Note: the PDK is modified. The flow below ran on ASAP7 with modified .lib files, in which the cells' delays, pin capacitances and power were randomly rescaled. The results are therefore not those of the original ASAP7. The other PDK files (.lef, .gds, wire RC) are unchanged.

===== src/rtl/seg14_scroll_driver.sv =====
// seg14_scroll_driver: runtime-loadable character buffer, 14-segment decode, one-hot digit scan and scroll.
// Optional blink masking of segm is compiled in with `define SEG14_BLINK_EN.
module seg14_scroll_driver #(
    parameter int NUM_DIGITS  = 12,
    parameter int MSG_DEPTH   = 32,
    parameter int REFRESH_DIV = 1,
    parameter int SCROLL_DIV  = 64
) (
    input  logic                         clk,
    input  logic                         rst,
    input  logic                         wr_en,
    input  logic [$clog2(MSG_DEPTH)-1:0] wr_addr,
    input  logic [5:0]                   wr_data,
    input  logic [5:0]                   msg_len,
    input  logic                         scroll_en,
    input  logic                         blink,
    output logic                         frame_start,
    output logic [NUM_DIGITS-1:0]        sel,
    output logic [13:0]                  segm
);
    localparam int AW = $clog2(MSG_DEPTH);
    localparam int LW = AW + 1;
    localparam int SW = LW + 1;
    localparam int DW = (NUM_DIGITS > 1) ? $clog2(NUM_DIGITS) : 1;
    localparam int PW = (REFRESH_DIV > 1) ? $clog2(REFRESH_DIV) : 1;
    localparam int FW = (SCROLL_DIV > 1) ? $clog2(SCROLL_DIV) : 1;

    // Segment order, bit 13 down to 0: a b c d e f g1 g2 h i j k l m.
    function automatic logic [13:0] glyph(input logic [5:0] code);
        logic [13:0] g;
        case (code)
            6'd1:  g = 14'b11101111000000; // A
            6'd2:  g = 14'b11110001010010; // B
            6'd3:  g = 14'b10011100000000; // C
            6'd4:  g = 14'b11110000010010; // D
            6'd5:  g = 14'b10011110000000; // E
            6'd6:  g = 14'b10001110000000; // F
            6'd7:  g = 14'b10111101000000; // G
            6'd8:  g = 14'b01101111000000; // H
            6'd9:  g = 14'b10010000010010; // I
            6'd10: g = 14'b01111000000000; // J
            6'd11: g = 14'b00001110001100; // K
            6'd12: g = 14'b00011100000000; // L
            6'd13: g = 14'b01101100101000; // M
            6'd14: g = 14'b01101100100100; // N
            6'd15: g = 14'b11111100000000; // O
            6'd16: g = 14'b11001111000000; // P
            6'd17: g = 14'b11111100000100; // Q
            6'd18: g = 14'b11001111000100; // R
            6'd19: g = 14'b10110111000000; // S
            6'd20: g = 14'b10000000010010; // T
            6'd21: g = 14'b01111100000000; // U
            6'd22: g = 14'b00001100001001; // V
            6'd23: g = 14'b01101100000101; // W
            6'd24: g = 14'b00000000101101; // X
            6'd25: g = 14'b00000000101010; // Y
            6'd26: g = 14'b10010000001001; // Z
            6'd27: g = 14'b11111100001001; // 0
            6'd28: g = 14'b01100000001000; // 1
            6'd29: g = 14'b11011011000000; // 2
            6'd30: g = 14'b11110001000000; // 3
            6'd31: g = 14'b01100111000000; // 4
            6'd32: g = 14'b10110111000000; // 5
            6'd33: g = 14'b10111111000000; // 6
            6'd34: g = 14'b11100000000000; // 7
            6'd35: g = 14'b11111111000000; // 8
            6'd36: g = 14'b11110111000000; // 9
            default: g = '0;
        endcase
        return g;
    endfunction

    logic [PW-1:0] pre_q, pre_d;
    logic          tick, active_q, upd_q;
    logic [DW-1:0] d_q, d_d;
    logic [LW-1:0] len_q, len_d, len_new;
    logic [AW-1:0] off_q, off_d, off_base;
    logic [FW-1:0] fc_q, fc_d;
    logic          boundary, fc_wrap, last_digit;

    // The first tick after reset opens frame 0 without counting as a completed frame.
    always_comb begin
        tick       = (pre_q == PW'(REFRESH_DIV - 1));
        pre_d      = tick ? '0 : pre_q + PW'(1);
        last_digit = (d_q == DW'(NUM_DIGITS - 1));
        fc_wrap    = (fc_q == FW'(SCROLL_DIV - 1));
        boundary   = tick && (!active_q || last_digit);
        len_new    = (int'(msg_len) > MSG_DEPTH) ? LW'(MSG_DEPTH) : LW'(msg_len);
        d_d        = d_q;
        len_d      = len_q;
        off_d      = off_q;
        fc_d       = fc_q;
        off_base   = '0;
        if (tick && active_q && !last_digit) d_d = d_q + DW'(1);
        if (boundary) begin
            d_d   = '0;
            len_d = len_new;
            if (len_new > LW'(NUM_DIGITS)) begin
                off_base = ({1'b0, off_q} >= len_new) ? '0 : off_q;
                if (active_q && fc_wrap && scroll_en)
                    off_d = (({1'b0, off_base} + LW'(1)) == len_new) ? '0 : off_base + AW'(1);
                else
                    off_d = off_base;
            end else begin
                off_d = '0;
            end
            if (active_q) fc_d = fc_wrap ? '0 : fc_q + FW'(1);
        end
    end

    always_ff @(posedge clk or posedge rst) begin
        if (rst) begin
            pre_q    <= '0;
            active_q <= 1'b0;
            upd_q    <= 1'b0;
            d_q      <= '0;
            len_q    <= '0;
            off_q    <= '0;
            fc_q     <= '0;
        end else begin
            pre_q    <= pre_d;
            active_q <= active_q | tick;
            upd_q    <= tick;
            d_q      <= d_d;
            len_q    <= len_d;
            off_q    <= off_d;
            fc_q     <= fc_d;
        end
    end

    logic [SW-1:0] sum;
    logic [AW-1:0] rd_addr;
    logic          rd_blank;

    // offset < L and d < NUM_DIGITS < L, so one conditional subtract is a full modulo.
    always_comb begin
        sum = SW'(off_q) + SW'(d_q);
        if (sum >= SW'(len_q)) sum = sum - SW'(len_q);
        if (len_q > LW'(NUM_DIGITS)) begin
            rd_addr  = AW'(sum);
            rd_blank = 1'b0;
        end else begin
            rd_addr  = AW'(d_q);
            rd_blank = (LW'(d_q) >= len_q);
        end
    end

    logic [5:0] mem_q [MSG_DEPTH];

    always_ff @(posedge clk or posedge rst) begin
        if (rst) begin
            for (int i = 0; i < MSG_DEPTH; i++) mem_q[i] <= '0;
        end else if (wr_en) begin
            mem_q[wr_addr] <= wr_data;
        end
    end

    logic          p1_vld_q, p1_new_q, p1_blank_q;
    logic [DW-1:0] p1_d_q;
    logic [5:0]    p1_char_q;
    logic [NUM_DIGITS-1:0] sel_d;
    logic [13:0]   segm_d;
    logic          fs_d;

`ifdef SEG14_BLINK_EN
    logic phase_q, p1_ph_q;

    always_ff @(posedge clk or posedge rst) begin
        if (rst) begin
            phase_q <= 1'b0;
            p1_ph_q <= 1'b0;
        end else begin
            if (boundary && active_q && fc_wrap) phase_q <= ~phase_q;
            p1_ph_q <= phase_q;
        end
    end
`else
    logic blink_unused;
    assign blink_unused = blink;
`endif

    // Stage 1 reads the buffer with the old word on a same-address write.
    always_ff @(posedge clk or posedge rst) begin
        if (rst) begin
            p1_vld_q   <= 1'b0;
            p1_new_q   <= 1'b0;
            p1_blank_q <= 1'b0;
            p1_d_q     <= '0;
            p1_char_q  <= '0;
        end else begin
            p1_vld_q   <= active_q;
            p1_new_q   <= upd_q;
            p1_blank_q <= rd_blank;
            p1_d_q     <= d_q;
            p1_char_q  <= mem_q[rd_addr];
        end
    end

    always_comb begin
        sel_d  = p1_vld_q ? (NUM_DIGITS'(1) << p1_d_q) : '0;
        segm_d = (p1_vld_q && !p1_blank_q) ? glyph(p1_char_q) : '0;
        fs_d   = p1_vld_q && p1_new_q && (p1_d_q == '0);
`ifdef SEG14_BLINK_EN
        if (blink && p1_ph_q) segm_d = '0;
`endif
    end

    always_ff @(posedge clk or posedge rst) begin
        if (rst) begin
            sel         <= '0;
            segm        <= '0;
            frame_start <= 1'b0;
        end else begin
            sel         <= sel_d;
            segm        <= segm_d;
            frame_start <= fs_d;
        end
    end
endmodule


===== config.mk =====
export PLATFORM = asap7
export DESIGN_NAME = seg14_scroll_driver
export DESIGN_NICKNAME = d
export VERILOG_FILES = /design/src/rtl/seg14_scroll_driver.sv
export SDC_FILE = /design/constraint.sdc
export NUM_CORES = 1
export LEC_CHECK = 0
export BC_NLDM_LIB_FILES = /design/modified/asap7sc7p5t_AO_RVT_FF_nldm_211120.lib /design/modified/asap7sc7p5t_INVBUF_RVT_FF_nldm_220122.lib /design/modified/asap7sc7p5t_OA_RVT_FF_nldm_211120.lib /design/modified/asap7sc7p5t_SIMPLE_RVT_FF_nldm_211120.lib /design/modified/asap7sc7p5t_SEQ_RVT_FF_nldm_220123.lib
export BUFFER_PORTS_ARGS = -buffer_cell BUFx2_ASAP7_75t_R
export CAP_MARGIN = 5
export CORE_AREA = 1 1 27.8 28
export CORNER = BC
export DETAILED_ROUTE_END_ITERATION = 8
export DIE_AREA = 0 0 28.8 29
export PLACE_DENSITY = 0.53
export RECOVER_POWER = 50
export SETUP_SLACK_MARGIN = 30.0
export SLEW_MARGIN = 40
export SYNTH_ARGS = -nofsm -noshare
export SYNTH_HDL_FRONTEND = slang
export SYNTH_SLANG_ARGS = --single-unit

===== constraint.sdc =====
# times in ps, capacitances in fF
create_clock -name clk -period 1534 [get_ports clk]
set_clock_uncertainty 10 [all_clocks]
set_input_delay 230.1 -clock clk [delete_from_list [all_inputs] [get_ports clk]]
set_output_delay 230.1 -clock clk [all_outputs]
set_load 1 [all_outputs]

===== asap7_excerpts/config.mk =====
# Excerpt of asap7/config.mk
# The design's config.mk overrides what is set with ?=.
export DONT_USE_CELLS          = *x1p*_ASAP7* *xp*_ASAP7*
export DONT_USE_CELLS          += SDF* ICG*
export PLACE_DENSITY ?= 0.60
export MIN_ROUTING_LAYER       ?= M2
export MIN_CLK_ROUTING_LAYER   ?= M4
export MAX_ROUTING_LAYER       ?= M7

===== asap7_excerpts/tech.lef =====
# Excerpt of asap7/lef/asap7_tech_1x_201209.lef
LAYER M2
  TYPE ROUTING ;
  DIRECTION HORIZONTAL ;
  WIDTH 0.018 ;
  PITCH 0.045 0.036 ;
END M2
LAYER M3
  TYPE ROUTING ;
  DIRECTION VERTICAL ;
  PITCH 0.036 ;
  WIDTH 0.018 ;
END M3
LAYER M4
  TYPE ROUTING ;
  DIRECTION HORIZONTAL ;
  PITCH 0.048 ;
  WIDTH 0.024 ;
END M4
LAYER M5
  TYPE ROUTING ;
  DIRECTION VERTICAL ;
  PITCH 0.048 ;
  WIDTH 0.024 ;
END M5
LAYER M6
  TYPE ROUTING ;
  DIRECTION HORIZONTAL ;
  PITCH 0.064 ;
  WIDTH 0.032 ;
END M6
LAYER M7
  TYPE ROUTING ;
  DIRECTION VERTICAL ;
  PITCH 0.064 ;
  WIDTH 0.032 ;
  TYPE ROUTING ;
  DIRECTION VERTICAL ;
END M7
# Excerpt of asap7/lef/asap7sc7p5t_28_R_1x_220121a.lef
SITE asap7sc7p5t
  CLASS CORE ;
  SIZE 0.054 BY 0.270 ;
END asap7sc7p5t

===== asap7_excerpts/setRC.tcl =====
# Excerpt of asap7/setRC.tcl
# Resistance in kohm and capacitance in fF, per um of wire. Final timing uses extracted values instead.
set_layer_rc -layer M2 -resistance 4.62311E-02 -capacitance 1.84542E-01
set_layer_rc -layer M3 -resistance 3.63251E-02 -capacitance 1.53955E-01
set_layer_rc -layer M4 -resistance 2.03083E-02 -capacitance 1.89434E-01
set_layer_rc -layer M5 -resistance 1.93005E-02 -capacitance 1.71593E-01
set_layer_rc -layer M6 -resistance 1.18619E-02 -capacitance 1.76146E-01
set_layer_rc -layer M7 -resistance 1.25311E-02 -capacitance 1.47030E-01
set_wire_rc -signal -resistance 3.23151E-02 -capacitance 1.73323E-01
set_wire_rc -clock -resistance 5.13971E-02 -capacitance 1.44549E-01

===== asap7_excerpts/modified/cells.lib =====
/* Modified .lib (not the original ASAP7 values) */
/* Excerpt of the modified library that the flow read. Cells: for some kinds of gate, the type with
   the most instances after synthesis (run 1). It also covers part of the worst setup path after
   layout (run 1). Some of that path's arcs have their delay table, with only the index points near
   the path's slews and loads. Of an arc's conditions, only those that set its delay on the path are
   kept. The other tables are samples, cut to their first index points. All files have the units and
   conditions of the first. Everything else is left out. */
/* /design/modified/asap7sc7p5t_AO_RVT_FF_nldm_211120.lib (modified) */
library (asap7sc7p5t_AO_RVT_FF_nldm_211120) {
  delay_model : table_lookup;
  capacitive_load_unit (1,ff);
  leakage_power_unit : "1pW";
  time_unit : "1ps";
  voltage_unit : "1V";
  input_threshold_pct_fall : 50;
  input_threshold_pct_rise : 50;
  nom_voltage : 0.77;
  output_threshold_pct_fall : 50;
  output_threshold_pct_rise : 50;
  slew_lower_threshold_pct_fall : 10;
  slew_lower_threshold_pct_rise : 10;
  slew_upper_threshold_pct_fall : 90;
  slew_upper_threshold_pct_rise : 90;
  lu_table_template (delay_template_7x7_x1) {
    variable_1 : input_net_transition;
    variable_2 : total_output_net_capacitance;
  }
  cell (AO21x1_ASAP7_75t_R) {
    area : 0.08748;
    leakage_power () {
      value : 106.62;
    }
    pin (Y) {
      direction : output;
      function : "(A1 * A2) + (B)";
      max_capacitance : 46.08;
    }
    pin (A1) {
      direction : input;
      capacitance : 0.73781;
      rise_capacitance : 0.73781;
      fall_capacitance : 0.7278;
    }
    pin (A2) {
      direction : input;
      capacitance : 0.754666;
      rise_capacitance : 0.754666;
      fall_capacitance : 0.754461;
    }
    pin (B) {
      direction : input;
      capacitance : 0.755011;
      rise_capacitance : 0.745913;
      fall_capacitance : 0.755011;
    }
  }
  cell (AOI211x1_ASAP7_75t_R) {
    area : 0.17496;
    pin (Y) {
      direction : output;
      function : "(!A1 * !B * !C) + (!A2 * !B * !C)";
      max_capacitance : 46.08;
      timing () {
        related_pin : "A2";
        timing_sense : negative_unate;
        timing_type : combinational;
        cell_fall (delay_template_7x7_x1) {
          index_1 ("10, 20");
          index_2 ("0.72, 1.44, 2.88, 5.76");
          values ( \
            "10.1953, 12.6668, 17.2804, 26.5174", \
            "12.5995, 15.0013, 19.7148, 28.8547" \
          );
        }
      }
    }
    pin (A1) {
      direction : input;
      capacitance : 1.08977;
      rise_capacitance : 1.07945;
      fall_capacitance : 1.08977;
    }
    pin (A2) {
      direction : input;
      capacitance : 1.18643;
      rise_capacitance : 1.16761;
      fall_capacitance : 1.18643;
    }
    pin (B) {
      direction : input;
      capacitance : 1.16034;
      rise_capacitance : 1.14093;
      fall_capacitance : 1.16034;
    }
    pin (C) {
      direction : input;
      capacitance : 1.26102;
      rise_capacitance : 1.26102;
      fall_capacitance : 1.25906;
    }
  }
}
/* /design/modified/asap7sc7p5t_INVBUF_RVT_FF_nldm_220122.lib (modified) */
library (asap7sc7p5t_INVBUF_RVT_FF_nldm_211120) {
  lu_table_template (delay_template_7x7_x1) {
    variable_1 : input_net_transition;
    variable_2 : total_output_net_capacitance;
  }
  cell (BUFx2_ASAP7_75t_R) {
    area : 0.0729;
    leakage_power () {
      value : 115.682;
    }
    pin (Y) {
      direction : output;
      function : "A";
      max_capacitance : 92.16;
    }
    pin (A) {
      direction : input;
      capacitance : 0.461634;
      rise_capacitance : 0.461634;
      fall_capacitance : 0.461365;
    }
  }
  cell (BUFx3_ASAP7_75t_R) {
    area : 0.08748;
    pin (Y) {
      direction : output;
      function : "A";
      max_capacitance : 92.16;
      timing () {
        related_pin : "A";
        timing_sense : positive_unate;
        timing_type : combinational;
        cell_fall (delay_template_7x7_x1) {
          index_1 ("20, 40, 80");
          index_2 ("46.08, 92.16");
          values ( \
            "78.406, 131.255", \
            "85.7761, 138.567", \
            "96.1254, 148.737" \
          );
        }
      }
    }
    pin (A) {
      direction : input;
      capacitance : 0.55481;
      rise_capacitance : 0.554693;
      fall_capacitance : 0.55481;
    }
  }
  cell (INVx1_ASAP7_75t_R) {
    area : 0.04374;
    leakage_power () {
      value : 60.34;
    }
    pin (Y) {
      direction : output;
      function : "!A";
      max_capacitance : 46.08;
      timing () {
        related_pin : "A";
        timing_sense : negative_unate;
        timing_type : combinational;
        cell_fall (delay_template_7x7_x1) {
          index_1 ("20, 40, 80");
          index_2 ("1.44, 2.88");
          values ( \
            "10.973, 15.5076", \
            "14.058, 20.1898", \
            "17.847, 25.9427" \
          );
        }
      }
    }
    pin (A) {
      direction : input;
      capacitance : 0.711065;
      rise_capacitance : 0.711025;
      fall_capacitance : 0.711065;
    }
  }
}
/* /design/modified/asap7sc7p5t_OA_RVT_FF_nldm_211120.lib (modified) */
library (asap7sc7p5t_OA_RVT_FF_nldm_211120) {
  lu_table_template (delay_template_7x7_x1) {
    variable_1 : input_net_transition;
    variable_2 : total_output_net_capacitance;
  }
  power_lut_template (power_template_7x7_x1) {
    variable_1 : input_transition_time;
    variable_2 : total_output_net_capacitance;
  }
  cell (OA21x2_ASAP7_75t_R) {
    area : 0.10206;
    leakage_power () {
      value : 216.659;
    }
    pin (Y) {
      direction : output;
      function : "(A1 * B) + (A2 * B)";
      max_capacitance : 92.16;
      internal_power () {
        related_pin : "B";
        when : "(!A1 * A2)";
        rise_power (power_template_7x7_x1) {
          index_1 ("5, 10");
          index_2 ("1.44, 2.88, 5.76");
          values ( \
            "0.183513, 0.192006, 0.201469", \
            "0.178526, 0.186455, 0.196422" \
          );
        }
      }
    }
    pin (A1) {
      direction : input;
      capacitance : 0.494686;
      rise_capacitance : 0.488096;
      fall_capacitance : 0.494686;
    }
    pin (A2) {
      direction : input;
      capacitance : 0.518792;
      rise_capacitance : 0.518792;
      fall_capacitance : 0.518737;
    }
    pin (B) {
      direction : input;
      capacitance : 0.509057;
      rise_capacitance : 0.509057;
      fall_capacitance : 0.503402;
    }
  }
  cell (OA31x2_ASAP7_75t_R) {
    area : 0.2187;
    pin (Y) {
      direction : output;
      function : "(A1 * B1) + (A2 * B1) + (A3 * B1)";
      max_capacitance : 92.16;
      timing () {
        related_pin : "A2";
        timing_sense : positive_unate;
        timing_type : combinational;
        cell_rise (delay_template_7x7_x1) {
          index_1 ("10, 20");
          index_2 ("1.44, 2.88");
          values ( \
            "28.6449, 32.4301", \
            "32.7293, 36.4665" \
          );
        }
      }
    }
    pin (A1) {
      direction : input;
      capacitance : 0.781487;
      rise_capacitance : 0.766985;
      fall_capacitance : 0.781487;
    }
    pin (A2) {
      direction : input;
      capacitance : 0.784933;
      rise_capacitance : 0.772203;
      fall_capacitance : 0.784933;
    }
    pin (A3) {
      direction : input;
      capacitance : 0.926952;
      rise_capacitance : 0.926952;
      fall_capacitance : 0.92568;
    }
    pin (B1) {
      direction : input;
      capacitance : 0.444931;
      rise_capacitance : 0.444931;
      fall_capacitance : 0.438912;
    }
  }
}
/* /design/modified/asap7sc7p5t_SIMPLE_RVT_FF_nldm_211120.lib (modified) */
library (asap7sc7p5t_SIMPLE_RVT_FF_nldm_250407) {
  lu_table_template (delay_template_7x7) {
    variable_1 : input_net_transition;
    variable_2 : total_output_net_capacitance;
  }
  power_lut_template (power_template_7x7) {
    variable_1 : input_transition_time;
    variable_2 : total_output_net_capacitance;
  }
  cell (AND2x2_ASAP7_75t_R) {
    area : 0.08748;
    cell_leakage_power : 143.482;
    leakage_power () {
      value : 143.482;
    }
    pin (Y) {
      direction : output;
      function : "(A * B)";
      max_capacitance : 92.16;
    }
    pin (A) {
      direction : input;
      capacitance : 0.588148;
      rise_capacitance : 0.588148;
      fall_capacitance : 0.576405;
    }
    pin (B) {
      direction : input;
      capacitance : 0.600091;
      rise_capacitance : 0.599185;
      fall_capacitance : 0.600091;
    }
  }
  cell (AND3x1_ASAP7_75t_R) {
    area : 0.08748;
    pin (Y) {
      direction : output;
      function : "(A * B * C)";
      max_capacitance : 46.08;
      timing () {
        related_pin : "C";
        timing_sense : positive_unate;
        timing_type : combinational;
        cell_rise (delay_template_7x7) {
          index_1 ("20, 40, 80");
          index_2 ("2.88, 5.76");
          values ( \
            "26.8605, 35.1071", \
            "28.7927, 37.1667", \
            "31.6574, 40.088" \
          );
        }
      }
    }
    pin (A) {
      direction : input;
      capacitance : 0.679455;
      rise_capacitance : 0.678519;
      fall_capacitance : 0.679455;
    }
    pin (B) {
      direction : input;
      capacitance : 0.636945;
      rise_capacitance : 0.636945;
      fall_capacitance : 0.625327;
    }
    pin (C) {
      direction : input;
      capacitance : 0.671234;
      rise_capacitance : 0.671234;
      fall_capacitance : 0.658817;
    }
  }
  cell (FAx1_ASAP7_75t_R) {
    area : 0.20412;
    cell_leakage_power : 221.054;
    leakage_power () {
      value : 221.054;
    }
    pin (CON) {
      direction : output;
      function : "(!A * !B) + (!A * !CI) + (!B * !CI)";
      max_capacitance : 46.08;
      timing () {
        related_pin : "CI";
        timing_sense : negative_unate;
        timing_type : combinational;
        when : "(A * !B)";
        cell_fall (delay_template_7x7) {
          index_1 ("40, 80");
          index_2 ("1.44, 2.88, 5.76");
          values ( \
            "27.6395, 35.9527, 50.1266", \
            "34.9458, 45.9018, 63.6083" \
          );
        }
      }
    }
    pin (SN) {
      direction : output;
      function : "(A * B * !CI) + (A * !B * CI) + (!A * B * CI) + (!A * !B * !CI)";
      max_capacitance : 46.08;
    }
    pin (A) {
      direction : input;
      capacitance : 2.32934;
      rise_capacitance : 2.32934;
      fall_capacitance : 2.3272;
    }
    pin (B) {
      direction : input;
      capacitance : 2.55586;
      rise_capacitance : 2.55213;
      fall_capacitance : 2.55586;
    }
    pin (CI) {
      direction : input;
      capacitance : 1.88247;
      rise_capacitance : 1.87991;
      fall_capacitance : 1.88247;
    }
  }
  cell (NAND2x1_ASAP7_75t_R) {
    area : 0.08748;
    cell_leakage_power : 108.804;
    leakage_power () {
      value : 108.804;
    }
    pin (Y) {
      direction : output;
      function : "(!A) + (!B)";
      max_capacitance : 46.08;
      internal_power () {
        related_pin : "B";
        rise_power (power_template_7x7) {
          index_1 ("5, 10, 20");
          index_2 ("0.72, 1.44, 2.88");
          values ( \
            "0.32374, 0.353953, 0.381596", \
            "0.29527, 0.321483, 0.351971", \
            "0.285205, 0.300886, 0.321924" \
          );
        }
      }
    }
    pin (A) {
      direction : input;
      capacitance : 1.2732;
      rise_capacitance : 1.2732;
      fall_capacitance : 1.23347;
    }
    pin (B) {
      direction : input;
      capacitance : 1.27505;
      rise_capacitance : 1.27315;
      fall_capacitance : 1.27505;
    }
  }
  cell (NAND2x2_ASAP7_75t_R) {
    area : 0.1458;
    pin (Y) {
      direction : output;
      function : "(!A) + (!B)";
      max_capacitance : 92.16;
      timing () {
        related_pin : "A";
        timing_sense : negative_unate;
        timing_type : combinational;
        cell_rise (delay_template_7x7) {
          index_1 ("80, 160");
          index_2 ("11.52, 23.04");
          values ( \
            "57.069, 79.8938", \
            "77.7564, 107.935" \
          );
        }
      }
    }
    pin (A) {
      direction : input;
      capacitance : 2.47693;
      rise_capacitance : 2.47693;
      fall_capacitance : 2.4027;
    }
    pin (B) {
      direction : input;
      capacitance : 2.62168;
      rise_capacitance : 2.61718;
      fall_capacitance : 2.62168;
    }
  }
  cell (NOR2x1_ASAP7_75t_R) {
    area : 0.08748;
    cell_leakage_power : 52.2951;
    leakage_power () {
      value : 52.2951;
    }
    pin (Y) {
      direction : output;
      function : "(!A * !B)";
      max_capacitance : 46.08;
      timing () {
        related_pin : "A";
        timing_sense : negative_unate;
        timing_type : combinational;
        cell_rise (delay_template_7x7) {
          index_1 ("5, 10");
          index_2 ("0.72, 1.44");
          values ( \
            "5.90341, 7.54702", \
            "6.96379, 8.65986" \
          );
        }
      }
    }
    pin (A) {
      direction : input;
      capacitance : 1.1657;
      rise_capacitance : 1.12644;
      fall_capacitance : 1.1657;
    }
    pin (B) {
      direction : input;
      capacitance : 1.18148;
      rise_capacitance : 1.18148;
      fall_capacitance : 1.17939;
    }
  }
  cell (OR2x2_ASAP7_75t_R) {
    area : 0.08748;
    pin (Y) {
      direction : output;
      function : "(A) + (B)";
      max_capacitance : 92.16;
      timing () {
        related_pin : "B";
        timing_sense : positive_unate;
        timing_type : combinational;
        cell_fall (delay_template_7x7) {
          index_1 ("40, 80, 160");
          index_2 ("2.88, 5.76, 11.52");
          values ( \
            "23.4214, 26.9363, 33.0975", \
            "28.8749, 32.4761, 38.6777", \
            "36.5138, 40.2906, 46.6065" \
          );
        }
      }
    }
    pin (A) {
      direction : input;
      capacitance : 0.614307;
      rise_capacitance : 0.600817;
      fall_capacitance : 0.614307;
    }
    pin (B) {
      direction : input;
      capacitance : 0.612085;
      rise_capacitance : 0.612085;
      fall_capacitance : 0.611474;
    }
  }
  cell (OR3x1_ASAP7_75t_R) {
    area : 0.08748;
    cell_leakage_power : 131.78;
    leakage_power () {
      value : 131.78;
    }
    pin (Y) {
      direction : output;
      function : "(A) + (B) + (C)";
      max_capacitance : 46.08;
    }
    pin (A) {
      direction : input;
      capacitance : 0.699454;
      rise_capacitance : 0.699454;
      fall_capacitance : 0.69814;
    }
    pin (B) {
      direction : input;
      capacitance : 0.65611;
      rise_capacitance : 0.643562;
      fall_capacitance : 0.65611;
    }
    pin (C) {
      direction : input;
      capacitance : 0.691507;
      rise_capacitance : 0.677484;
      fall_capacitance : 0.691507;
    }
  }
  cell (TIEHIx1_ASAP7_75t_R) {
    area : 0.04374;
    cell_leakage_power : 1.06376;
    leakage_power () {
      value : 1.06376;
    }
    pin (H) {
      direction : output;
      function : "1";
    }
  }
  cell (XNOR2x1_ASAP7_75t_R) {
    area : 0.17496;
    pin (Y) {
      direction : output;
      function : "(A * B) + (!A * !B)";
      max_capacitance : 46.08;
      timing () {
        related_pin : "B";
        timing_sense : positive_unate;
        timing_type : combinational;
        when : "A";
        cell_rise (delay_template_7x7) {
          index_1 ("5, 10, 20, 40");
          index_2 ("1.44, 2.88");
          values ( \
            "15.1375, 17.4942", \
            "16.0215, 18.3819", \
            "17.6893, 20.0683", \
            "20.1642, 22.593" \
          );
        }
      }
    }
    pin (A) {
      direction : input;
      capacitance : 1.52991;
      rise_capacitance : 1.48929;
      fall_capacitance : 1.52991;
    }
    pin (B) {
      direction : input;
      capacitance : 1.54631;
      rise_capacitance : 1.5333;
      fall_capacitance : 1.54631;
    }
  }
  cell (XNOR2x2_ASAP7_75t_R) {
    area : 0.16038;
    cell_leakage_power : 175.976;
    leakage_power () {
      value : 175.976;
    }
    pin (Y) {
      direction : output;
      function : "(A * B) + (!A * !B)";
      max_capacitance : 92.16;
    }
    pin (A) {
      direction : input;
      capacitance : 0.984838;
      rise_capacitance : 0.979005;
      fall_capacitance : 0.984838;
    }
    pin (B) {
      direction : input;
      capacitance : 0.923049;
      rise_capacitance : 0.923049;
      fall_capacitance : 0.835577;
    }
  }
}
/* /design/modified/asap7sc7p5t_SEQ_RVT_FF_nldm_220123.lib (modified) */
library (asap7sc7p5t_SEQ_RVT_FF_nldm_220123) {
  lu_table_template (delay_template_7x7) {
    variable_1 : input_net_transition;
    variable_2 : total_output_net_capacitance;
  }
  power_lut_template (passive_power_template_7x1) {
    variable_1 : input_transition_time;
  }
  cell (DFFASRHQNx1_ASAP7_75t_R) {
    area : 0.37908;
    leakage_power () {
      value : 268.846;
    }
    pin (QN) {
      direction : output;
      function : "IQN";
      max_capacitance : 46.08;
      timing () {
        related_pin : "CLK";
        timing_sense : non_unate;
        timing_type : rising_edge;
        cell_fall (delay_template_7x7) {
          index_1 ("10, 20");
          index_2 ("5.76, 11.52, 23.04");
          values ( \
            "45.7607, 58.0335, 79.9235", \
            "47.9767, 60.2474, 82.1331" \
          );
        }
      }
    }
    pin (CLK) {
      direction : input;
      capacitance : 0.432711;
      rise_capacitance : 0.432711;
      fall_capacitance : 0.432544;
      internal_power () {
        when : "(!D * !RESETN * !SETN * !QN)";
        rise_power (passive_power_template_7x1) {
          index_1 ("5, 10, 20");
          values ( \
            "0.44823, 0.441744, 0.435462" \
          );
        }
      }
    }
    pin (D) {
      direction : input;
      capacitance : 0.536149;
      rise_capacitance : 0.536149;
      fall_capacitance : 0.533639;
    }
    pin (RESETN) {
      direction : input;
      capacitance : 0.690502;
      rise_capacitance : 0.690502;
      fall_capacitance : 0.688261;
    }
    pin (SETN) {
      direction : input;
      capacitance : 1.00144;
      rise_capacitance : 0.999415;
      fall_capacitance : 1.00144;
    }
    ff (IQN,IQNN) {
      clear : "!SETN";
      clocked_on : "CLK";
      next_state : "!D";
      preset : "!RESETN";
    }
  }
}

The following results are with the modified .lib, not the original.
== Use of the excerpt's cells after synthesis (run 1) ==
{| class="wikitable"
|+ Instances and area
! cell type !! number !! area of all instances (µm²)
|-
| DFFASRHQNx1 || 252 || 95.528
|-
| NAND2x1 || 237 || 20.733
|-
| OA21x2 || 214 || 21.841
|-
| AND2x2 || 130 || 11.372
|-
| BUFx2 || 106 || 7.727
|-
| AO21x1 || 86 || 7.523
|-
| INVx1 || 78 || 3.412
|-
| OR3x1 || 40 || 3.499
|-
| AND3x1 || 38 || 3.324
|-
| NOR2x1 || 20 || 1.750
|-
| OR2x2 || 18 || 1.575
|-
| BUFx3 || 15 || 1.312
|-
| XNOR2x2 || 9 || 1.443
|-
| FAx1 || 5 || 1.021
|-
| AOI211x1 || 5 || 0.875
|-
| OA31x2 || 4 || 0.875
|-
| XNOR2x1 || 1 || 0.175
|-
| TIEHIx1 || 1 || 0.044
|-
| other types (23) || 224 || 29.568
|-
| all cells || 1483 || 213.597
|}

== Worst setup path after layout (run 1), arc by arc ==
With extracted wires. A load is pins plus wire; the timer also models wire resistance, so a delay can differ from the table's value at that load.

* Kind: flip-flop to flip-flop
* Clock arrival at the launching flip-flop: 96.6 ps

{| class="wikitable"
|+ Arc by arc
! cell type !! timing arc !! edges !! input wire delay (ps) !! input slew (ps) !! load capacitance (fF) !! arc delay (ps)
|-
| DFFASRHQNx1 || CLK -> QN || rise -> fall || 0.0 || 15.9 || 11.87 || 58.8
|-
| OR2x2 || B -> Y || fall -> fall || 1.7 || 57.9 || 5.00 || 28.3
|-
| FAx1 || CI -> SN || fall -> rise || 0.2 || 15.6 || 2.47 || 58.5
|-
| INVx1 || A -> Y || rise -> fall || 0.1 || 73.0 || 2.74 || 24.0
|-
| FAx1 || B -> CON || fall -> rise || 0.2 || 31.5 || 0.77 || 26.6
|-
| INVx1 || A -> Y || rise -> fall || 0.0 || 34.0 || 1.97 || 15.1
|-
| FAx1 || CI -> CON || fall -> rise || 0.2 || 19.5 || 2.10 || 29.7
|-
| FAx1 || CI -> CON || rise -> fall || 0.2 || 46.6 || 4.48 || 45.6
|-
| NAND2x1 || B -> Y || fall -> rise || 0.4 || 66.2 || 4.40 || 42.8
|-
| AND3x1 || C -> Y || rise -> rise || 0.3 || 56.4 || 3.60 || 31.9
|-
| OA31x2 || A3 -> Y || rise -> rise || 0.4 || 27.9 || 1.56 || 33.6
|-
| XNOR2x1 || B -> Y || rise -> rise || 0.1 || 14.0 || 1.73 || 17.1
|-
| OAI21x1 || A2 -> Y || rise -> fall || 0.1 || 22.2 || 0.61 || 11.4
|-
| BUFx3 || A -> Y || fall -> fall || 0.0 || 22.8 || 50.26 || 70.3
|-
| NAND2x2 || A -> Y || fall -> rise || 21.1 || 156.8 || 11.62 || 76.4
|-
| BUFx16f || A -> Y || rise -> rise || 0.5 || 91.7 || 18.15 || 45.1
|-
| OA211x2 || A1 -> Y || rise -> rise || 3.3 || 26.2 || 1.84 || 35.4
|-
| OA31x2 || A2 -> Y || rise -> rise || 0.4 || 17.1 || 1.76 || 32.3
|-
| AOI211x1 || A2 -> Y || rise -> fall || 0.3 || 15.5 || 1.62 || 14.4
|}

* Arrival: 823.8 ps
* Required time: 1613.9 ps
* Slack: 790.1 ps

The following results are with the modified .lib, not the original.
==> results.yml, run 1 <==
setup_path:
  worstPathRequired_ps: 1614
  rr_endpoint: "p1_char_q[2]$_DFF_PP0_"
  crit_path_max_incr_delay_ps: 76
  crit_slowest_cell: "NAND2x2"
  start_kind: "flop"
  critPathMostFrequentCell: "FAx1"
  r2r_start: "d_q[0]$_DFF_PP0_"
  arrival_ps: 824
  reg2reg_depth: 18
  path_cells: "OR2x2, FAx1, INVx1, FAx1, INVx1, FAx1, FAx1, NAND2x1, AND3x1, OA31x2, XNOR2x1, OAI21x1, BUFx3, NAND2x2, BUFx16f, OA211x2, OA31x2, AOI211x1"
  path_class: "reg2reg"
  end_kind: "flop"
  reg2reg_slack_ps: 790
  critPathMaxFanout: 50
  critical_path.top_delay_family: "simple AND/OR/NAND/NOR gates"
  cp_num_buf_inv: 4
timing:
  maxSlewHeadroom_pct: 42.5
  finalSetupViolCount: 0
  period_needed_ps: 744
  slew_violations: 0
  period_share_pct: 48.5
  hold_viol: 0
  fmax_mhz: 1340
  final.setup.tns_ps: 0
  worstMarginPinSlew_ps: 184
  rsz0062_at_grt: "false"
detailed_routing:
  viasPerCell: 7.44
  wl_per_cell_um: 2.45
  drc: 0
  first_pass_iters: 4
  wirelength_mm: 4.77
  drt_iter0_drc: 408
  vias: 14500
  drt.antenna.violating_nets: 0
min_path:
  holdPathStages: 1
  hp-start: "fc_q[5]$_DFFE_PP0P_"
  hp-class: "reg2reg"
  hold_end: "fc_q[5]$_DFFE_PP0P_"
status:
  outcome: "finished clean"
finish:
  fin_nets: 1714
  nFillCells: 3286
  drive_gt1_share_pct: 31.2
  area_growth_pct: 9.72
  antenna_cells: 0
  regArea_um2: 95.5
  multi_input_area_um2: 104
yosys:
  yosys-top-cells-area: "DFFASRHQNx1 45%, OA21x2 10%, NAND2x1 9.7%, AND2x2 5.3%, BUFx2 3.6%"
  yosysTopAreaCellShare_pct: 44.7
  ys_async_sr_fraction_pct: 100
  avgSynthCellArea_um2: 0.144
  ys_ff_latch: 252
  ys_warn_count: 1
  yosysSeqAreaShare_pct: 44.7
  synth_top_cell_by_area: "DFFASRHQNx1"
  synth_flop_cell: "DFFASRHQNx1"
  netlist_instances: 1483
  syn_area_um2: 214
  yosysUniqueCellTypes: 41
cts:
  cts_tree: "done"
  cts_setup_buffers: 0
  clk_pin_slew_ps: 16
  clk_path_buf_depth: 3
  htree_levels: 1
  cts_made_buffers: 18
  clk-insertion-delay-late_ps: 99
  cts.sinks: 252
  hold_buffers: 0
  root_buffer: "BUFx8"
  cts_resized: 0
grt:
  grt_pass1_wl_mm: 7.34
  grt-ovfl-total: 0
  grt_util_all_layers_pct: 6.77
  grt_max_degree: 69
  grt_pass1_vias: 12900
floorplanning:
  die_h_um: 29
  die_w_um: 28.8
  num_rows: 99
  dieArea_um2: 835
  ioPinCount: 49
  core_um2: 714
  start_util_pct: 29.9
placement:
  dpl.hpwl_mm: 3.05
  gp_congestion: 0.546
  port_buffers: 47
power_and_ir_drop:
  leakagePower_nw: 186
  power_density_nw_per_um2: 3850
  power_w: 0.000903
  ir_drop_mv: 1.53
flow_run:
  maxCapViolations: 0
==> worst max-delay path by stage <==
stage | to | depth (start not counted) | start
after floorplan | active_q$_DFF_PP0_ | 1 | rst
after global placement | p1_char_q[5]$_DFF_PP0_ | 17 | d_q[0]$_DFF_PP0_
after detailed placement | p1_char_q[5]$_DFF_PP0_ | 18 | d_q[0]$_DFF_PP0_
after CTS | p1_char_q[5]$_DFF_PP0_ | 18 | d_q[0]$_DFF_PP0_
after global routing | p1_char_q[5]$_DFF_PP0_ | 18 | d_q[0]$_DFF_PP0_
final | p1_char_q[2]$_DFF_PP0_ | 18 | d_q[0]$_DFF_PP0_
==> flip-flops by register name (all words and copies together), names as in the netlist <==
name	cells
active_q	1
p1_d_q	4
sel	12
d_q	4
off_q	5
p1_blank_q	1
p1_new_q	1
fc_q	6
segm	14
p1_char_q	6
len_q	6
mem_q	192
==> report_power, final <==
part | switching [W] | total, W | internal (W)
registers | 0.0000472 | 0.000411 | 0.000364
logic | 0.000112 | 0.000263 | 0.000152
clock network | 0.0000860 | 0.000229 | 0.000143
total | 0.000245 | 0.000903 | 0.000658
==> final cells by class <==
type | count | share of cell area, %
tie | 253 | 4.72
multi-input combinational | 1019 | 44.4
tap | 248 | 3.09
timing repair buffer | 64 | 2.76
inverter | 79 | 1.51
sequential | 252 | 40.8
clock buffer | 22 | 2.51
clock inverter | 9 | 0.311
==> synthesized netlist by cell type (3+ instances only) <==
cell type,instances
AO221x1,52
AND3x1,38
BUFx2,106
OA211x2,42
NAND3x1,3
OR2x2,18
BUFx4f,4
NOR2x1,20
OR3x1,40
OR5x1,5
OA21x2,214
OR4x1,10
BUFx3,15
AOI221x1,9
DFFASRHQNx1,252
XNOR2x2,9
XOR2x2,6
FAx1,5
BUFx6f,5
AO32x1,8
OA31x2,4
AOI21x1,8
AND5x1,5
OAI21x1,25
MAJx2,4
AOI211x1,5
AO22x1,11
AOI22x1,6
AND4x1,13
INVx1,78
AO21x1,86
NAND2x1,237
AND2x2,130
==> placed cells by master, fill, tap and decap left out, drive strengths merged, types with 6 or more instances in the layout <==
cell type / synthesis / layout
AND2: 130 / 130
TIEHI: 1 / 253
INV: 79 / 88
XNOR2: 10 / 10
OR2: 18 / 18
AO32: 8 / 8
AND3: 38 / 38
AO22: 11 / 11
OR4: 10 / 10
AND4: 13 / 13
XOR2: 6 / 6
DFFASRHQN: 252 / 252
AOI21: 8 / 8
AOI22: 6 / 6
AOI221: 9 / 9
BUF: 132 / 86
AO221: 52 / 52
OA211: 42 / 42
NOR2: 20 / 20
OAI21: 25 / 25
AO21: 86 / 86
OA21: 214 / 214
OR3: 40 / 40
NAND2: 237 / 237
==> layer usage <==
| layer | GRT usage, % | wire length [um] |
|---|---|---|
| M5 | 0.908 | 84 |
| M4 | 0.999 | 323 |
| M3 | 13.6 | 2320 |
| M7 | 0 | 0 |
| M2 | 17.5 | 2040 |
| M6 | 0 | 0 |
==> stage by stage <==
step	utilization [%]	setup WS (ps)	instance area [um^2]	std cells	hold slack (ps)
after floorplan	-	839	225	1735	30.6
after global placement	31.5	763	225	1904	31.8
after detailed placement	32.0	805	229	1915	32.3
after CTS	32.9	799	235	1946	32.9
after global routing	32.8	768	234	1946	33.9
final	32.8	790	234	1946	32.8
==> kinds of logic after synthesis <==
kind of cell	count (synthesis)	synth area share [%]
xor+xnor	16	1.21
simple gates	520	21.7
other cells	1	0.0205
flops	252	44.7
compound gates	474	24.9
fa+ha+maj	9	0.724
buf+inv	211	6.69
No activity file was read; power rests on OpenSTA's default activity.
==> run 2: changes to the inputs <==
- ABC_AREA: not set -> 1
- CORE_AREA: 1 1 27.8 28 -> 1 1 27.9 28.1
- DIE_AREA: 0 0 28.8 29 -> 0 0 28.9 29.1
- PLACE_DENSITY: 0.53 -> 0.52
- clock period: 1534 -> 740 ps (I/O delays scaled with it)
The following results are with the modified .lib, not the original.
==> results.yml, run 2 <==
floorplanning:
  die_h_um: 29.1
  dieArea_um2: 841
  num_rows: 100
  core_um2: 725
  die_w_um: 28.9
  ioPinCount: 49
  start_util_pct: 29.6
finish:
  nFillCells: 3426
  fin_nets: 1815
  top_register: "mem_q"
  final_cell_mix: "298 x AO21x1, 253 x TIEHIx1, 252 x DFFASRHQNx1"
  regArea_um2: 95.5
  reg_top3: "mem_q: 192 flops, segm: 14 flops, sel: 12 flops"
  area_growth_pct: 10.4
  drive_gt1_share_pct: 10.4
  final_common_cell: "AO21x1"
  largest_register_ffs: 192
  multi_input_area_um2: 102
  antenna_cells: 0
grt:
  grt_pass1_wl_mm: 7.12
  grt_util_all_layers_pct: 6.50
  grt-ovfl-total: 0
  grt_pass1_vias: 12800
  grt_max_degree: 89
detailed_routing:
  first_pass_iters: 4
  drt.antenna.violating_nets: 0
  viasPerCell: 6.90
  wl_per_cell_um: 2.25
  wirelength_mm: 4.61
  drc: 0
  vias: 14100
  drt_iter0_drc: 346
setup_path:
  reg2reg_depth: 21
  path_class: "reg2reg"
  start_kind: "flop"
  crit_slowest_cell: "BUFx3"
  r2r_start: "d_q[0]$_DFF_PP0_"
  critical_path.top_delay_family: "simple AND/OR/NAND/NOR gates"
  reg2reg_slack_ps: 142
  worstPathRequired_ps: 810
  end_kind: "flop"
  crit_path_max_incr_delay_ps: 75
  critPathMaxFanout: 28
  path_cells: "INVx1, NAND2x1, FAx1, INVx1, FAx1, INVx1, FAx1, FAx1, NOR2x2, NOR2x2, AO21x1, NOR2x1, NOR2x2, NOR2x2, NOR2x2, BUFx3, NAND2x1, NAND2x1, AO21x1, AO21x1, AOI22x1"
  cp_num_buf_inv: 4
  arrival_ps: 668
  critPathMostFrequentCell: "NOR2x2"
  rr_endpoint: "p1_char_q[3]$_DFF_PP0_"
flow_run:
  maxCapViolations: 1
yosys:
  yosys-top-cells-area: "DFFASRHQNx1 45%, AO21x1 12%, NOR2x1 9.8%, AOI21x1 8.2%, NAND2x1 6.4%"
  synth_top_cell_by_area: "DFFASRHQNx1"
  netlist_instances: 1558
  ys_warn_count: 1
  yosysTopAreaCellShare_pct: 44.5
  syn_area_um2: 215
  synth_flop_cell: "DFFASRHQNx1"
  netlist_top_cells_count: "298 x AO21x1, 252 x DFFASRHQNx1, 241 x NOR2x1"
  avgSynthCellArea_um2: 0.138
  yosysSeqAreaShare_pct: 44.5
  ys_async_sr_fraction_pct: 100
  yosysUniqueCellTypes: 39
  synth_most_common_cell: "AO21x1"
  ys_ff_latch: 252
timing:
  finalSetupViolCount: 0
  hold_viol: 0
  period_share_pct: 80.8
  slew_violations: 58
  fmax_mhz: 1670
  maxSlewHeadroom_pct: -12.8
  worstMarginPinSlew_ps: 361
  final.setup.tns_ps: 0
  period_needed_ps: 598
  rsz0062_at_grt: "false"
cts:
  clk_path_buf_depth: 3
  clk_pin_slew_ps: 16
  cts_setup_buffers: 0
  htree_levels: 1
  root_buffer: "BUFx8"
  cts_made_buffers: 17
  cts.sinks: 252
  clk-insertion-delay-late_ps: 96
  cts_tree: "done"
  hold_buffers: 0
  cts_resized: 0
min_path:
  hold_end: "d_q[3]$_DFF_PP0_"
  hp-start: "d_q[3]$_DFF_PP0_"
  hp-class: "reg2reg"
  holdPathStages: 1
placement:
  port_buffers: 47
  gp_congestion: 0.565
  dpl.hpwl_mm: 3.04
power_and_ir_drop:
  leakagePower_nw: 151
  power_density_nw_per_um2: 9380
  power_w: 0.00222
  ir_drop_mv: 4.05
status:
  violations: "capacitance limit, slew limit"
  outcome: "finished with violations"
run 2: cell types whose count changed in the layout (fill, tap and decap cells not counted), moves of 16 or more:
cell and change:
AND2x2 -88, OR3x1 -36, NOR2x1 +221, AOI21x1 +143, INVx1 +61, OR2x2 -16
NAND2x1 -78, AO221x1 -48, AO21x1 +212, OA211x2 -38, OA21x2 -202
run 2: cells by family (layout without fill, tap and decap cells):
kind of cell    count (synthesis)  in the layout  share of synthesized area, %
compound gates                521            521                          24.7
xor+xnor                       16             16                          1.20
fa+ha+maj                       7              7                         0.598
buf+inv                       254            241                          7.79
flops                         252            252                          44.5
other cells                     1            253                        0.0204
simple gates                  507            507                          21.2
run 2: metrics by stage:
stage	hold WS, ps	instances	setup WS, ps	instance area (um^2)	util (%)
5_1_grt	26.2	2048	116	237	32.7
2_1_floorplan	23.3	1810	164	226	-
3_5_place_dp	25.0	2010	147	228	31.5
3_3_place_gp	24.1	2008	143	228	31.4
4_1_cts	25.0	2038	139	235	32.4
6_report	24.6	2048	142	237	32.7
run 2: where the power goes:
part           total [W]  internal [W]  switching [W]  leakage (nW)
Combinational   0.000843      0.000414       0.000429           101
Clock           0.000462      0.000293       0.000169          8.23
Sequential      0.000918      0.000798       0.000120          41.7
Total            0.00222       0.00150       0.000719           151
run 2: how the worst max path moves through the flow:
stage,end,slack (ps),start,cells past startpoint
floorplan,active_q$_DFF_PP0_,164,rst,1
global placement,p1_char_q[3]$_DFF_PP0_,143,d_q[0]$_DFF_PP0_,21
detailed placement,p1_char_q[3]$_DFF_PP0_,147,d_q[0]$_DFF_PP0_,21
CTS,p1_char_q[3]$_DFF_PP0_,139,d_q[0]$_DFF_PP0_,21
global route,p1_char_q[3]$_DFF_PP0_,116,d_q[0]$_DFF_PP0_,21
finish,p1_char_q[3]$_DFF_PP0_,142,d_q[0]$_DFF_PP0_,21
run 2: layout make-up:
| type | instances | share of cell area [%] |
|---|---|---|
| clock buffer | 23 | 2.51 |
| clock inverter | 5 | 0.160 |
| multi-input combinational | 1051 | 43.2 |
| tap | 251 | 3.09 |
| timing repair buffer | 73 | 3.49 |
| tie | 253 | 4.67 |
| sequential | 252 | 40.3 |
| inverter | 140 | 2.59 |
run 2: routing by layer:
metal / up-vias / wire, um / track usage, %
M4: 63 / 252 / 0.646
M2: 8212 / 1890 / 16.1
M1: 5279 / - / -
M5: 0 / 89 / 1.12
M3: 581 / 2370 / 13.7
M7: - / 0 / 0
M6: 0 / 0 / 0
==> run 3: changes to the inputs <==
- clock period: 740 -> 620 ps (I/O delays scaled with it)
The following results are with the modified .lib, not the original.
==> results.yml, run 3 (synthesized netlist as in run 2, its figures left out) <==
floorplanning:
  ioPinCount: 49
  core_um2: 725
  num_rows: 100
  die_w_um: 28.9
  dieArea_um2: 841
  start_util_pct: 29.6
  die_h_um: 29.1
timing:
  fmax_mhz: 1800
  finalSetupViolCount: 0
  final.setup.tns_ps: 0
  rsz0062_at_grt: "false"
  period_needed_ps: 555
  slew_violations: 0
  hold_viol: 0
  period_share_pct: 89.5
  worstMarginPinSlew_ps: 269
  maxSlewHeadroom_pct: 15.9
setup_path:
  reg2reg_slack_ps: 65
  reg2reg_depth: 20
  r2r_start: "d_q[0]$_DFF_PP0_"
  critPathMaxFanout: 16
  end_kind: "flop"
  crit_end: "p1_char_q[2]$_DFF_PP0_"
  worstPathRequired_ps: 691
  path_class: "reg2reg"
  cp-startpoint: "d_q[0]$_DFF_PP0_"
  start_kind: "flop"
  arrival_ps: 626
  rr_endpoint: "p1_char_q[2]$_DFF_PP0_"
cts:
  clk_pin_slew_ps: 17
  cts_tree: "done"
  root_buffer: "BUFx8"
  cts.sinks: 252
  clk-insertion-delay-late_ps: 94
  htree_levels: 1
  cts_made_buffers: 17
  clk_path_buf_depth: 3
  hold_buffers: 0
finish:
  largest_register_ffs: 192
  drive_gt1_share_pct: 11.2
  regArea_um2: 95.5
  reg_top3: "mem_q: 192 flops, segm: 14 flops, sel: 12 flops"
  fin_nets: 1833
  fin_area_um2: 238
  final_cell_mix: "298 x AO21x1, 253 x TIEHIx1, 252 x DFFASRHQNx1"
  final_common_cell: "AO21x1"
  antenna_cells: 0
  area_growth_pct: 10.7
  nFillCells: 3427
  top_register: "mem_q"
  multi_input_area_um2: 102
grt:
  grt_util_all_layers_pct: 6.54
  grt_max_degree: 57
  grt_pass1_vias: 12800
  grt_pass1_wl_mm: 7.14
  grt-ovfl-total: 0
status:
  outcome: "finished clean"
min_path:
  holdPathStages: 2
  hp-class: "in2reg"
power_and_ir_drop:
  pwr-share-comb_pct: 38.7
  p_seq_share_pct: 41.5
  switching_share_pct: 32.7
  clockPowerShare_pct: 19.8
  power_density_nw_per_um2: 11100
  intPower_w: 0.00178
  ir_drop_mv: 4.65
  leakagePower_nw: 151
  switchingPower_w: 0.000862
placement:
  gp_congestion: 0.570
  port_buffers: 47
  place_area_um2: 230
  dpl.hpwl_mm: 3.13
detailed_routing:
  wirelength_mm: 4.66
  wl_per_cell_um: 2.26
  drc: 0
  wl_m3_mm: 2.40
  drt.antenna.violating_nets: 0
  viasPerCell: 6.84
  drt_iter0_drc: 294
  m2_length_mm: 1.91
  wl_m4_um: 275
  first_pass_iters: 4
  vias: 14100
flow_run:
  maxCapViolations: 0
[run 3: worst min path at each step]
stage / from / endpoint / slack, ps
2_1_floorplan: d_q[3]$_DFF_PP0_ / d_q[3]$_DFF_PP0_ / 23
3_3_place_gp: d_q[3]$_DFF_PP0_ / d_q[3]$_DFF_PP0_ / 24
3_5_place_dp: d_q[3]$_DFF_PP0_ / d_q[3]$_DFF_PP0_ / 25
4_1_cts: rst / mem_q[118]$_DFFE_PP0P_ / 10
5_1_grt: wr_data[1] / mem_q[127]$_DFFE_PP0P_ / 15
6_report: wr_data[1] / mem_q[127]$_DFFE_PP0P_ / 20
[run 3: cell type report]
class                           count  share of cell area [%]
Sequential cell                   252                    40.2
Tap cell                          251                    3.08
Inverter                          140                    2.58
Multi-Input combinational cell   1052                    43.1
Clock inverter                      6                   0.270
Tie cell                          253                    4.66
Timing Repair Buffer               90                    3.78
Clock buffer                       22                    2.32
[run 3: what timing repair did]
action,4_1_cts,5_1_grt
setup buffers,0,8
resized for setup,0,2
setup endpoints to repair,0,6
[run 3: critical path: stages, from the launching register on]
cell and delay, ps:
DFFASRHQNx1 48, INVx1 27, NAND2x1 31, FAx1 45, INVx1 24, FAx1 27, INVx1 15, FAx1 31
FAx1 34, NOR2x2 14, NOR2x2 8, AOI21x1 21, NAND2x1 17, AOI22x1 17, INVx2 42, BUFx3 55
AOI21x1 13, NAND2x1 11, AO21x1 14, AO21x1 14, AOI22x1 10
[run 3: layer usage]
layer / global-route usage, % / share of wire (%)
M3: 14.1 / 52
M6: 0 / 0
M5: 1.02 / 1.6
M7: 0 / 0
M4: 0.688 / 5.9
M2: 15.9 / 41
[run 3: metrics by stage]
step	total power, W	worst slack [ps]	utilization [%]	hold slack, ps	cells
2_1_floorplan	0.00205	62.1	-	23.3	1810
3_3_place_gp	0.00211	54.6	31.6	24.2	2021
3_5_place_dp	0.00212	50.2	31.7	25.5	2023
4_1_cts	0.00263	45.0	32.5	9.78	2051
5_1_grt	0.00272	40.5	32.8	15.5	2066
6_report	0.00264	64.8	32.8	19.7	2066
[run 3: power by group through the flow]
stage                     registers (W)  clock network (W)  logic, W
after floorplan                 0.00110                  0  0.000951
after global placement          0.00111                  0  0.000999
after detailed placement        0.00111                  0   0.00100
after CTS                       0.00110           0.000532   0.00101
after global routing            0.00110           0.000550   0.00107
final                           0.00110           0.000522   0.00102
